### config.mk
export PLATFORM = ihp-sg13g2
export DESIGN_NAME = pipe_adder
export DESIGN_NICKNAME = d
export VERILOG_FILES = /design/src/rtl/pipe_adder.sv
export SDC_FILE = /design/constraint.sdc
export NUM_CORES = 1
export LEC_CHECK = 0
export ABC_AREA = 0
export BUFFER_PORTS_ARGS = -buffer_cell sg13g2_buf_2
export CORE_UTILIZATION = 37
export DETAILED_ROUTE_END_ITERATION = 16
export PLACE_DENSITY_LB_ADDON = 0.1
export SLEW_MARGIN = 5
export SYNTH_ARGS = -nofsm -noshare
export SYNTH_HDL_FRONTEND = slang
export SYNTH_SLANG_ARGS = --single-unit
### constraint.sdc
create_clock -name clk -period 2.04 [get_ports clk]
set_input_delay 0.102 -clock clk [delete_from_list [all_inputs] [get_ports clk]]
set_output_delay 0.102 -clock clk [all_outputs]
set_load 0.005 [all_outputs]
### src/rtl/pipe_adder.sv
// Chunked, valid/ready pipelined adder/subtractor.
// One CHUNK-bit slice per stage, with operand skew and sum deskew.
module pipe_adder #(
  parameter int WIDTH = 16,
  parameter int CHUNK = 4
) (
  input  logic             clk,
  input  logic             rst_n,
  input  logic             in_valid,
  output logic             in_ready,
  input  logic [WIDTH-1:0] a,
  input  logic [WIDTH-1:0] b,
  input  logic             cin,
  input  logic             sub,
  output logic             out_valid,
  input  logic             out_ready,
  output logic [WIDTH-1:0] s,
  output logic             cout,
  output logic             ovf
);

  localparam int LAT = WIDTH / CHUNK;

  logic [WIDTH-1:0] bx;
  logic             c0;
  logic             adv;
  logic             last_vld;
  logic             last_cy;
  logic             last_ovf;
  logic [WIDTH-1:0] last_sum;

  assign bx        = sub ? ~b : b;
  assign c0        = cin ^ sub;
  assign adv       = !last_vld || out_ready;
  assign in_ready  = adv;
  assign out_valid = last_vld;
  assign s         = last_sum;
  assign cout      = last_cy;
  assign ovf       = last_ovf;

  for (genvar k = 0; k < LAT; k++) begin : stg
    localparam int SW = (k + 1) * CHUNK;

    logic [CHUNK-1:0] oa;
    logic [CHUNK-1:0] ob;
    logic             ci;
    logic             vin;
    logic [CHUNK:0]   t;
    logic [SW-1:0]    sum_n;
    logic [SW-1:0]    sum;
    logic             vld;
    logic             cy;

    if (k == 0) begin : g_in
      assign oa    = a[CHUNK-1:0];
      assign ob    = bx[CHUNK-1:0];
      assign ci    = c0;
      assign vin   = in_valid;
      assign sum_n = t[CHUNK-1:0];
    end else begin : g_in
      assign oa    = stg[k-1].g_hi.ha[CHUNK-1:0];
      assign ob    = stg[k-1].g_hi.hb[CHUNK-1:0];
      assign ci    = stg[k-1].cy;
      assign vin   = stg[k-1].vld;
      assign sum_n = {t[CHUNK-1:0], stg[k-1].sum};
    end

    assign t = {1'b0, oa} + {1'b0, ob}
             + {{CHUNK{1'b0}}, ci};

    always_ff @(posedge clk or negedge rst_n) begin
      if (!rst_n) begin
        vld <= 1'b0;
        cy  <= 1'b0;
        sum <= '0;
      end else if (adv) begin
        vld <= vin;
        cy  <= t[CHUNK];
        sum <= sum_n;
      end
    end

    if (k < LAT - 1) begin : g_hi
      // Operand chunks not yet consumed ride along, LSB-aligned.
      localparam int HW = WIDTH - SW;

      logic [HW-1:0] ha;
      logic [HW-1:0] hb;
      logic [HW-1:0] ha_n;
      logic [HW-1:0] hb_n;

      if (k == 0) begin : g_src
        assign ha_n = a[WIDTH-1:CHUNK];
        assign hb_n = bx[WIDTH-1:CHUNK];
      end else begin : g_src
        assign ha_n = stg[k-1].g_hi.ha[HW+CHUNK-1:CHUNK];
        assign hb_n = stg[k-1].g_hi.hb[HW+CHUNK-1:CHUNK];
      end

      always_ff @(posedge clk or negedge rst_n) begin
        if (!rst_n) begin
          ha <= '0;
          hb <= '0;
        end else if (adv) begin
          ha <= ha_n;
          hb <= hb_n;
        end
      end
    end else begin : g_out
      logic ov;

      always_ff @(posedge clk or negedge rst_n) begin
        if (!rst_n) begin
          ov <= 1'b0;
        end else if (adv) begin
          ov <= (oa[CHUNK-1] == ob[CHUNK-1])
             && (t[CHUNK-1] != oa[CHUNK-1]);
        end
      end

      assign last_vld = vld;
      assign last_cy  = cy;
      assign last_sum = sum;
      assign last_ovf = ov;
    end
  end

endmodule

==> Word level (Yosys, flattened, before mapping) <==
Cells that the tools add are included.
Widths: inputs -> output; s select.
{ "totals": {"register_bits": 97, "inputBits": 38, "out_inout_bits": 20} }
{ "classes": {"add_sub_neg": 8, "eq_ne": 2, "n_mux": 1, "bitwise_logic": 2, "reduce_logical": 3} }
{ "op_table": {"columns": ["op", "n"], "rows": [
  ["$add 4x4->5", 4],
  ["$add 5x1->5", 4],
  ["$mux 16", 1],
  ["$not 16->16", 1],
  ["$eq 1x1->1", 1],
  ["$logic_and 1x1->1", 1],
  ["$logic_not 1->1", 1],
  ["$logic_or 1x1->1", 1],
  ["$ne 1x1->1", 1],
  ["$xor 1x1->1", 1]
]} }

==> Longest topological paths before layout <==
Gate-level depths: netlist of the first run.
{ "logic_depth": {"word_depth": 4, "ltp_mapped": 7, "mapped_depth_nobuf": 6} }

==> Worst setup path before layout of the first run <==
OpenSTA, ideal clock, no wires.
{ "synth_path": {"path_type": "register to register", "from": "reg stg[2].g_hi.hb[0]", "to": "reg stg[3].g_out.ov (netlist: ovf)", "setup_ns": 0.128, "arrival_time_ns": 0.857, "t_required_ns": 1.912, "path_slack_ns": 1.055, "path_stages_with_launch": 7, "n_path_buf": 0, "cell_sequence": "dfrbpq_1 o21ai_1 a21oi_2 o21ai_1 a21oi_2 mux2_1 o21ai_1"} }
{ "synth_between": {"elab_chain_cells": 4} }
{ "synth_lines": {"columns": ["element", "line", "text"], "rows": [
  ["from (decl)", "88", "logic [HW-1:0] hb;"],
  ["from (signal assigned)", "106", "hb <= hb_n;"],
  ["$add 4x4->5", "68", "assign t = {1'b0, oa} + {1'b0, ob}"],
  ["$add 5x1->5", "69", "+ {{CHUNK{1'b0}}, ci};"],
  ["$ne 1x1->1", "117", "&& (t[CHUNK-1] != oa[CHUNK-1]);"],
  ["$logic_and 1x1->1", "117", null],
  ["to (signal assigned)", "116", "ov <= (oa[CHUNK-1] == ob[CHUNK-1])"],
  ["to (decl)", "110", "logic ov;"]
]} }
No other way between the ends.
A chain may end at the register's enable or synchronous reset.

==> Worst setup path after layout of the first run <==
{ "layout_path": {"from": "reg stg[3].vld (netlist: out_valid)", "to": "out in_ready"} }
{ "layout_between": {"elab_chain_cells": 2} }
{ "layout_lines": {"columns": ["element", "line", "text"], "rows": [
  ["from (decl)", "51", "logic vld;"],
  ["from (signal assigned)", "77", "vld <= vin;"],
  ["$logic_not 1->1", "34", "assign adv = !last_vld || out_ready;"],
  ["$logic_or 1x1->1", "34", null],
  ["to (decl)", "10", "output logic in_ready,"]
]} }
No other way between the ends.

==> out/metrics.yaml, run 1 <==
status:
  status: "complete, but fails checks"
  violations: "fanout limit"
setup_path:
  startpoint_type: "flip-flop"
  path_class: "flip-flop to output port"
  reg2reg_setup_slack_ns: 0.68
  cp_slowest_stage_delay_ns: 0.22
  endpoint_kind: "output port"
  reg2reg_from: "out_valid"
  crit_fanout: 8
  crit_arrival_ns: 1.43
  crit_required_ns: 1.94
  cpMaxStageDelayCell: "nor2b_1"
  crit_top_cell: "buf_1"
  path_cells: "nor2b_1 -> inv_1 -> buf_1 -> buf_1 -> buf_2"
  startpoint: "out_valid"
timing:
  drv_fanout: 1
  slew_headroom_pct: 90.2
  setup_slack_ns: 0.504
  finalMaxSlewViolations: 0
  max_slew.worst_pin.slew_ns: 0.247
  min_period_ns: 1.54
  hold_viol: 0
  setup_viol: 0
  rsz0062_at_grt: "false"
  max_freq_ghz: 0.651
  period_share_pct: 75.3
  finalSetupTns_ns: 0
  clock_skew_ns: 0.00242
  fin_hold_ws_ns: 0.0132
floorplan:
  core_um2: 21100
  tap_cells: 0
  initial_core_util_pct: 38.0
  fp.dieArea_um2: 33200
  rows: 38
  io_pins: 58
  die_w_um: 182
  die_h_um: 182
grt:
  first_global_vias: 3267
  grt_usage_pct: 5.30
  grt_antenna_before_repair: 0
  grt_max_degree: 17
  grt_overflow_total: 0
  grt_first_pass_wirelength_mm: 20.0
worst_hold_path:
  hp-start: "a[10]"
  hold_path.class: "input pin to flip-flop"
routing:
  drt-pass1-iter-count: 4
  wl_metal4_um: 15
  metal3_length_mm: 5.85
  routedWlPerCell_um: 23.7
  avgViaCountPerCell: 5.70
  postRouteWirelength_mm: 12.0
  first_iter_violations: 70
  wl_metal2_mm: 6.13
  num_vias: 2888
  drc: 0
  antenna_left: 0
pwr:
  leakage_nw: 775
  power.density_nw_per_um2: 752
  ir_worst_vdd_uv: 7030
layout:
  regArea_um2: 4750
  syn_to_final_growth_pct: 22.2
  nets: 532
  final_common_cell: "dfrbpq_1"
  finish.utilization_pct: 46.4
  multi_input_area_um2: 3100
  fillers: 1217
  layout_common_cells: "dfrbpq_1, mux2_1, buf_2"
  diodes: 0
  drive_gt1_share_pct: 15.2
clock_tree:
  path_clk_slew_ns: 0.03
  cts_buffers: 17
  cts_tree: "built"
  cts-htree-levels: 4
  cts.sinks: 97
  clk_path_buf_depth: 2
  clkLatencyLatePin_ns: 0.30
  cts_setup_buffers: 0
  root_buffer: "buf_8"
yosys:
  synth_top_area_share_pct: 59.2
  yosysTopAreaCell: "dfrbpq_1"
  avgSynthCellArea_um2: 21.2
  synth.yosys.seq_area_share_pct: 59.2
  ys_warn_count: 1
  synth_cell_type_count: 22
  netlist_instances: 378
  synthesis.area_um2: 8020
  synth_fp_nets: 416
  yosys_register_bits: 97
  synth_area_leaders: "dfrbpq_1, mux2_1, xnor2_1, o21ai_1, nand2_1"
job:
  drv_cap: 0
placed_design:
  pre_cts_ws_ns: 0.711
  dp_hpwl_mm: 9.05
  gp_congestion: 0.507
  portBuffers: 57
==> state kept, by name (all words and copies together), names as in the netlist <==
name	flops
cout	1
out_valid	1
ovf	1
s	16
stg.cy	3
stg.g_hi.ha	24
stg.g_hi.hb	24
stg.sum	24
stg.vld	3
==> area by class of cell <==
type / instances / share of cell area (%)
flip-flops and latches: 97 / 48.5
repair buffers: 114 / 11.1
inverters: 6 / 0.333
clock buffers: 17 / 7.65
multi-input cells: 258 / 31.6
clock inverters: 15 / 0.833
==> path summary, 6_finish.rpt <==
| check | end | depth (start not counted) |
|---|---|---|
| max | in_ready | 5 |
| max reg2reg | stg[1].sum[4] | 7 |
| min | stg[0].g_hi.ha[6] | 2 |
| max in group asynchronous | s[7] | 5 |
| min in group asynchronous | stg[0].g_hi.hb[6] | 2 |
| min reg2reg | cout | 2 |
==> metrics by stage <==
stage	cell area, um^2	instances	total power [mW]
after floorplan	8020	378	5.14
after global placement	8690	458	5.60
after detailed placement	8690	458	5.62
after CTS	9780	506	7.45
after global routing	9800	507	7.77
final	9800	507	7.36
==> cell usage after synthesis, drive strengths merged <==
library cell and n:
inv 6, nand2b 7, xor2 10, and3 2
o21ai 46, dfrbpq 97, mux2 62, nor2 15
nor2b 3, a221oi 3, and2 7, xnor2 31
a21oi 12, a21o 5, nor3 8, buf 17
or2 5, nand3b 2, a22oi 3, nand2 37
==> cell families (layout without fill, tap and decap cells) <==
kind of cell              Yosys count  after routing  share of synthesized area [%]
buffers and inverters              23            152                           2.15
xor gates and xnor gates           41             41                           7.42
and+or+nand+nor                    86             86                           8.73
muxes                              62             62                           14.0
DFF                                97             97                           59.2
AOI/OAI and AO/OA                  69             69                           8.44
==> power breakdown <==
part	switching [mW]	total (mW)	internal, mW
clock	0.587	1.78	1.20
sequential	0.329	4.03	3.70
combinational	0.640	1.55	0.909
total	1.56	7.36	5.81
==> per-layer routing <==
| metal | vias up | track usage, % | part of all wire (%) |
|---|---|---|---|
| Metal1 | 1624 | - | - |
| Metal2 | 1260 | 12.4 | 51 |
| Metal3 | 4 | 9.11 | 49 |
| Metal4 | 0 | 0 | 0.13 |
| Metal5 | - | 0 | 0 |
==> critical path: cells and delay by family, from the launching register on <==
| family | cells | cell delay, ns |
|---|---|---|
| buf+inv | 4 | 0.74 |
| simple gates | 1 | 0.22 |
| flops | 1 | 0.18 |
==> repair_timing <==
| item | CTS | global route |
|---|---|---|
| hold buffers | 16 | 1 |
| gates resized for setup | 0 | 0 |
| hold endpoints to repair | 16 | 1 |
No activity file was read; power rests on OpenSTA's default activity.
==> run 2: changes to the inputs <==
==> constraint.sdc (replaced) <==
create_clock -name clk -period 1.3 [get_ports clk]
set_input_delay 0.065 -clock clk [delete_from_list [all_inputs] [get_ports clk]]
set_output_delay 0.065 -clock clk [all_outputs]
set_load 0.005 [all_outputs]
==> run 2 against run 1 <==
The run still ends with fanout limit unresolved. Utilization is 0.83 points higher. Critical endpoint unchanged. Largest cell class unchanged. Die area stayed put. Setup slack worse by 0.38 ns. Final cell count is 2.4% higher. First-iteration DRC count is 69% higher. Register-to-register slack worse by 0.48 ns. Clock skew is 0.0043 ns higher. Sequential share of layout area is 0.86 points lower.
==> out/metrics.yaml, run 2 (synthesized netlist as in run 1, its figures left out) <==
status:
  status: "complete, but fails checks"
  violations: "fanout limit"
pwr:
  power.total_mw: 11.6
  ir_worst_vdd_uv: 7250
  power.density_nw_per_um2: 1170
  leakage_nw: 770
layout:
  final-instance-count-excl-fill: 519
  syn_to_final_growth_pct: 24.4
  nets: 544
  regArea_um2: 4750
  largestRegisters: "stg.g_hi.ha: 24 flops, stg.g_hi.hb: 24 flops, stg.sum: 24 flops"
  diodes: 0
  design_area_um2: 9980
  fillers: 1199
  drive_gt1_share_pct: 16.2
  final_common_cell: "dfrbpq_1"
  finish.utilization_pct: 47.3
  layout_common_cells: "dfrbpq_1, mux2_1, buf_2"
  multi_input_area_um2: 3100
grt:
  grt_first_pass_wirelength_mm: 20.3
  grt_antenna_before_repair: 0
  grt_usage_pct: 5.31
  first_global_vias: 3327
  grt_overflow_total: 0
  grt_max_degree: 17
worst_hold_path:
  hold_path.class: "input pin to flip-flop"
  worstHoldEndpoint: "stg[0].g_hi.hb[3]"
  hold_depth: 3
  hp-start: "b[7]"
timing:
  hold_viol: 0
  max_slew.worst_pin.slew_ns: 0.253
  setup_viol: 0
  finalSetupTns_ns: 0
  rsz0062_at_grt: "false"
  clock_skew_ns: 0.00669
  slew_headroom_pct: 89.9
  finalMaxSlewViolations: 0
  period_share_pct: 90.4
  drv_fanout: 1
  fin_hold_ws_ns: 0.0173
  min_period_ns: 1.18
  setup_slack_ns: 0.124
  max_freq_ghz: 0.851
routing:
  antenna_left: 0
  drc: 0
  drt-pass1-iter-count: 4
  first_iter_violations: 118
  avgViaCountPerCell: 5.75
  routedWlPerCell_um: 24.0
  postRouteWirelength_mm: 12.5
  num_vias: 2983
setup_path:
  endpoint_kind: "output port"
  reg2reg_setup_slack_ns: 0.20
  crit_required_ns: 1.24
  path_class: "flip-flop to output port"
  reg2reg_from: "stg[2].g_hi.hb[0]"
  crit_fanout: 8
  r2r_cells: 6
  crit_arrival_ns: 1.11
  startpoint_type: "flip-flop"
  r2r_end: "ovf"
job:
  drv_cap: 0
floorplan:
  core_um2: 21100
  io_pins: 58
  die_w_um: 182
  tap_cells: 0
  die_h_um: 182
  initial_core_util_pct: 38.0
  rows: 38
  fp.dieArea_um2: 33200
placed_design:
  dp_hpwl_mm: 9.24
  pre_cts_ws_ns: 0.203
  placedInstanceArea_um2: 8760
  portBuffers: 57
  dpl.cell_count: 464
  gp_congestion: 0.500
clock_tree:
  cts_tree: "built"
  clk_path_buf_depth: 2
  root_buffer: "buf_8"
  clkLatencyLatePin_ns: 0.29
  cts.sinks: 97
  cts_buffers: 17
  cts-htree-levels: 4
  path_clk_slew_ns: 0.03
  cts_setup_buffers: 0
## run 2: changes by cell type in the layout (fill, tap and decap cells not counted), sizes merged
cell / previous run / this run
dlygate4sd3: 17 / 23
buf: 114 / 120
## run 2: repair_timing
| action | in CTS | in global routing |
|---|---|---|
| gates resized for setup | 0 | 1 |
| endpoints found under the setup margin | 0 | 1 |
| hold buffers | 23 | 0 |
| hold endpoints to repair | 23 | 0 |
## run 2: cell type report
cell class              instances  area share [%]
clock buffers                  17            7.51
clock inverters                15           0.818
inverters                       6           0.327
multi-input cells             258            31.0
flip-flops and latches         97            47.6
repair buffers                126            12.7
## run 2: worst max-delay path by stage
stage,startpoint,end,slack [ns],depth (start not counted)
finish,out_valid,in_ready,0.12,5
CTS,out_valid,in_ready,0.06,5
detailed placement,stg[2].cy,ovf,0.20,6
global route,out_valid,in_ready,0.002,5
global placement,stg[2].g_hi.hb[0],ovf,0.23,6
floorplan,stg[2].g_hi.hb[0],ovf,0.31,6
## run 2: metal layers
metal   routed length (um)  GRT usage (%)  up-vias
Metal4                  98              0        0
Metal1                   -              -     1645
Metal2                6350           12.2     1315
Metal5                   0              0        -
Metal3                6010           9.34       23
## run 2: power breakdown
part | internal, mW | total (mW) | switching [mW]
clock network | 1.87 | 2.79 | 0.917
logic | 1.48 | 2.51 | 1.04
registers | 5.81 | 6.32 | 0.513
## run 2: worst max-delay path: stages, from the launching register on
cell and delay (ns):
dfrbpq_1 0.18, nor2b_1 0.08, inv_1 0.15, buf_4 0.19, buf_4 0.14, buf_2 0.09
==> run 3: changes to the inputs <==
--- a/config.mk
+++ b/config.mk
@@ -7,6 +7,9 @@
 export LEC_CHECK = 0
 export ABC_AREA = 0
 export BUFFER_PORTS_ARGS = -buffer_cell sg13g2_buf_2
+export CAP_MARGIN = 15
+export CELL_PAD_IN_SITES_DETAIL_PLACEMENT = 1
+export CELL_PAD_IN_SITES_GLOBAL_PLACEMENT = 2
 export CORE_UTILIZATION = 37
 export DETAILED_ROUTE_END_ITERATION = 16
 export PLACE_DENSITY_LB_ADDON = 0.1
==> run 3 against run 2 <==
The flow still finishes with violations (fanout limit). Clock skew rose by 0.010 ns. Via count rose by 0.91%. Worst hold slack got worse by 0.010 ns. Sequential share of layout area fell by 0.23 points. Setup slack improved by 0.017 ns. Final cell count rose by 0.19%. Routed wire length rose by 6.2%. Non-clock buffer count rose by 1. Critical path depth rose by 1. Die area did not move. Sequential power barely moved.
==> out/metrics.yaml, run 3 (synthesized netlist as in run 1, its figures left out) <==
placed_design:
  dp_hpwl_mm: 10.2
  gp_congestion: 0.499
  placedInstanceArea_um2: 8780
  pre_cts_ws_ns: 0.180
  portBuffers: 57
timing:
  slew_headroom_pct: 89.5
  drv_fanout: 1
  min_period_ns: 1.16
  max_slew.worst_pin.slew_ns: 0.263
  finalMaxSlewViolations: 0
  rsz0062_at_grt: "false"
  clock_skew_ns: 0.0169
  period_share_pct: 89.1
  setup_slack_ns: 0.142
  max_freq_ghz: 0.863
  finalSetupTns_ns: 0
  setup_viol: 0
  hold_viol: 0
clock_tree:
  cts_buffers: 17
  root_buffer: "buf_8"
  clk_path_buf_depth: 2
  cts_tree: "built"
  cts.sinks: 97
  path_clk_slew_ns: 0.03
  clkLatencyLatePin_ns: 0.31
  cts-htree-levels: 4
  cts_setup_buffers: 0
setup_path:
  crit_arrival_ns: 1.33
  endpoint_kind: "flip-flop"
  r2r_cells: 6
  crit_required_ns: 1.48
  r2r_end: "ovf"
  crit_end: "ovf"
  path_class: "flip-flop to flip-flop"
  crit_fanout: 4
  startpoint: "stg[2].cy"
  reg2reg_from: "stg[2].cy"
  startpoint_type: "flip-flop"
  reg2reg_setup_slack_ns: 0.14
routing:
  drc: 0
  postRouteWirelength_mm: 13.2
  avgViaCountPerCell: 5.79
  first_iter_violations: 112
  num_vias: 3010
  routedWlPerCell_um: 25.4
  drt-pass1-iter-count: 4
  antenna_left: 0
layout:
  nets: 545
  design_area_um2: 10000
  diodes: 0
  syn_to_final_growth_pct: 25.0
  final_common_cell: "dfrbpq_1"
  layout_common_cells: "dfrbpq_1, buf_2, mux2_1"
  drive_gt1_share_pct: 17.1
  largestRegisters: "stg.g_hi.ha: 24 flops, stg.g_hi.hb: 24 flops, stg.sum: 24 flops"
pwr:
  comb_power_share_pct: 21.8
  clkPwrFrac_pct: 23.9
  leakage_nw: 730
  switchingPower_mw: 2.50
  power.total_mw: 11.7
  swShare_pct: 21.4
  power.density_nw_per_um2: 1170
  ir_worst_vdd_uv: 35500
  intPower_mw: 9.18
  power_frac_seq_pct: 54.3
floorplan:
  fp.dieArea_um2: 33200
  die_h_um: 182
  initial_core_util_pct: 38.0
  core_um2: 21100
  die_w_um: 182
  tap_cells: 0
  io_pins: 58
  rows: 38
worst_hold_path:
  hold_path.class: "input pin to flip-flop"
  hp-start: "b[5]"
status:
  status: "complete, but fails checks"
  violations: "fanout limit"
grt:
  first_global_vias: 3417
  grt_usage_pct: 5.64
  grt_overflow_total: 0
  grt_antenna_before_repair: 0
  grt_max_degree: 17
  grt_first_pass_wirelength_mm: 21.3
job:
  drv_cap: 0
[run 3: cell count changes in the layout (fill, tap and decap cells not counted), sizes merged]
| cell | before | now |
|---|---|---|
| buf | 120 | 119 |
| dlygate4sd3 | 23 | 25 |
[run 3: layout make-up]
class	count	area (um^2)
fillers	1334	11100
flip-flops and latches	97	4750
clock inverters	15	81.6
clock buffers	17	749
repair buffers	127	1310
multi-input cells	258	3100
inverters	6	34.5
[run 3: through the flow]
step,cells,util (%),hold slack (ns)
global placement,463,41.6,0.243
global route,520,47.5,0.0226
finish,520,47.5,0.00722
floorplan,378,-,0.161
CTS,520,47.5,0.00547
detailed placement,463,41.6,0.244
[run 3: how the worst min path moves through the flow]
stage / to / slack, ns / depth (start not counted)
global placement: stg[0].g_hi.ha[2] / 0.24 / 3
CTS: stg[0].g_hi.hb[1] / 0.005 / 3
floorplan: cout / 0.16 / 0
detailed placement: stg[0].g_hi.ha[2] / 0.24 / 3
global route: stg[0].g_hi.hb[1] / 0.02 / 3
finish: stg[0].g_hi.hb[1] / 0.007 / 3
[run 3: what timing repair did]
action	in CTS	in global routing
hold buffers	25	0
setup endpoints to repair	0	1
endpoints found under the hold margin	25	0
resized for setup	0	2
[run 3: power by group through the flow]
stage	Sequential (mW)	Combinational, mW	Clock [mW]
floorplan	6.23	1.84	0
global placement	6.38	2.47	0
detailed placement	6.41	2.54	0
CTS	6.38	2.59	2.85
global route	6.49	2.84	2.96
finish	6.34	2.55	2.79
[run 3: worst max-delay path, stage by stage, from the launching register on]
cell      delay [ns]
dfrbpq_1        0.21
o21ai_1         0.18
a21oi_2         0.12
o21ai_1         0.13
a21oi_2         0.13
mux2_1          0.16
o21ai_1         0.09
[run 3: metal layers]
| layer | track usage, % | routed length, um | vias to the layer above |
|---|---|---|---|
| Metal5 | 0 | 0 | - |
| Metal4 | 0 | 30 | 0 |
| Metal3 | 9.79 | 6550 | 4 |
| Metal2 | 13.1 | 6640 | 1359 |
| Metal1 | - | - | 1647 |
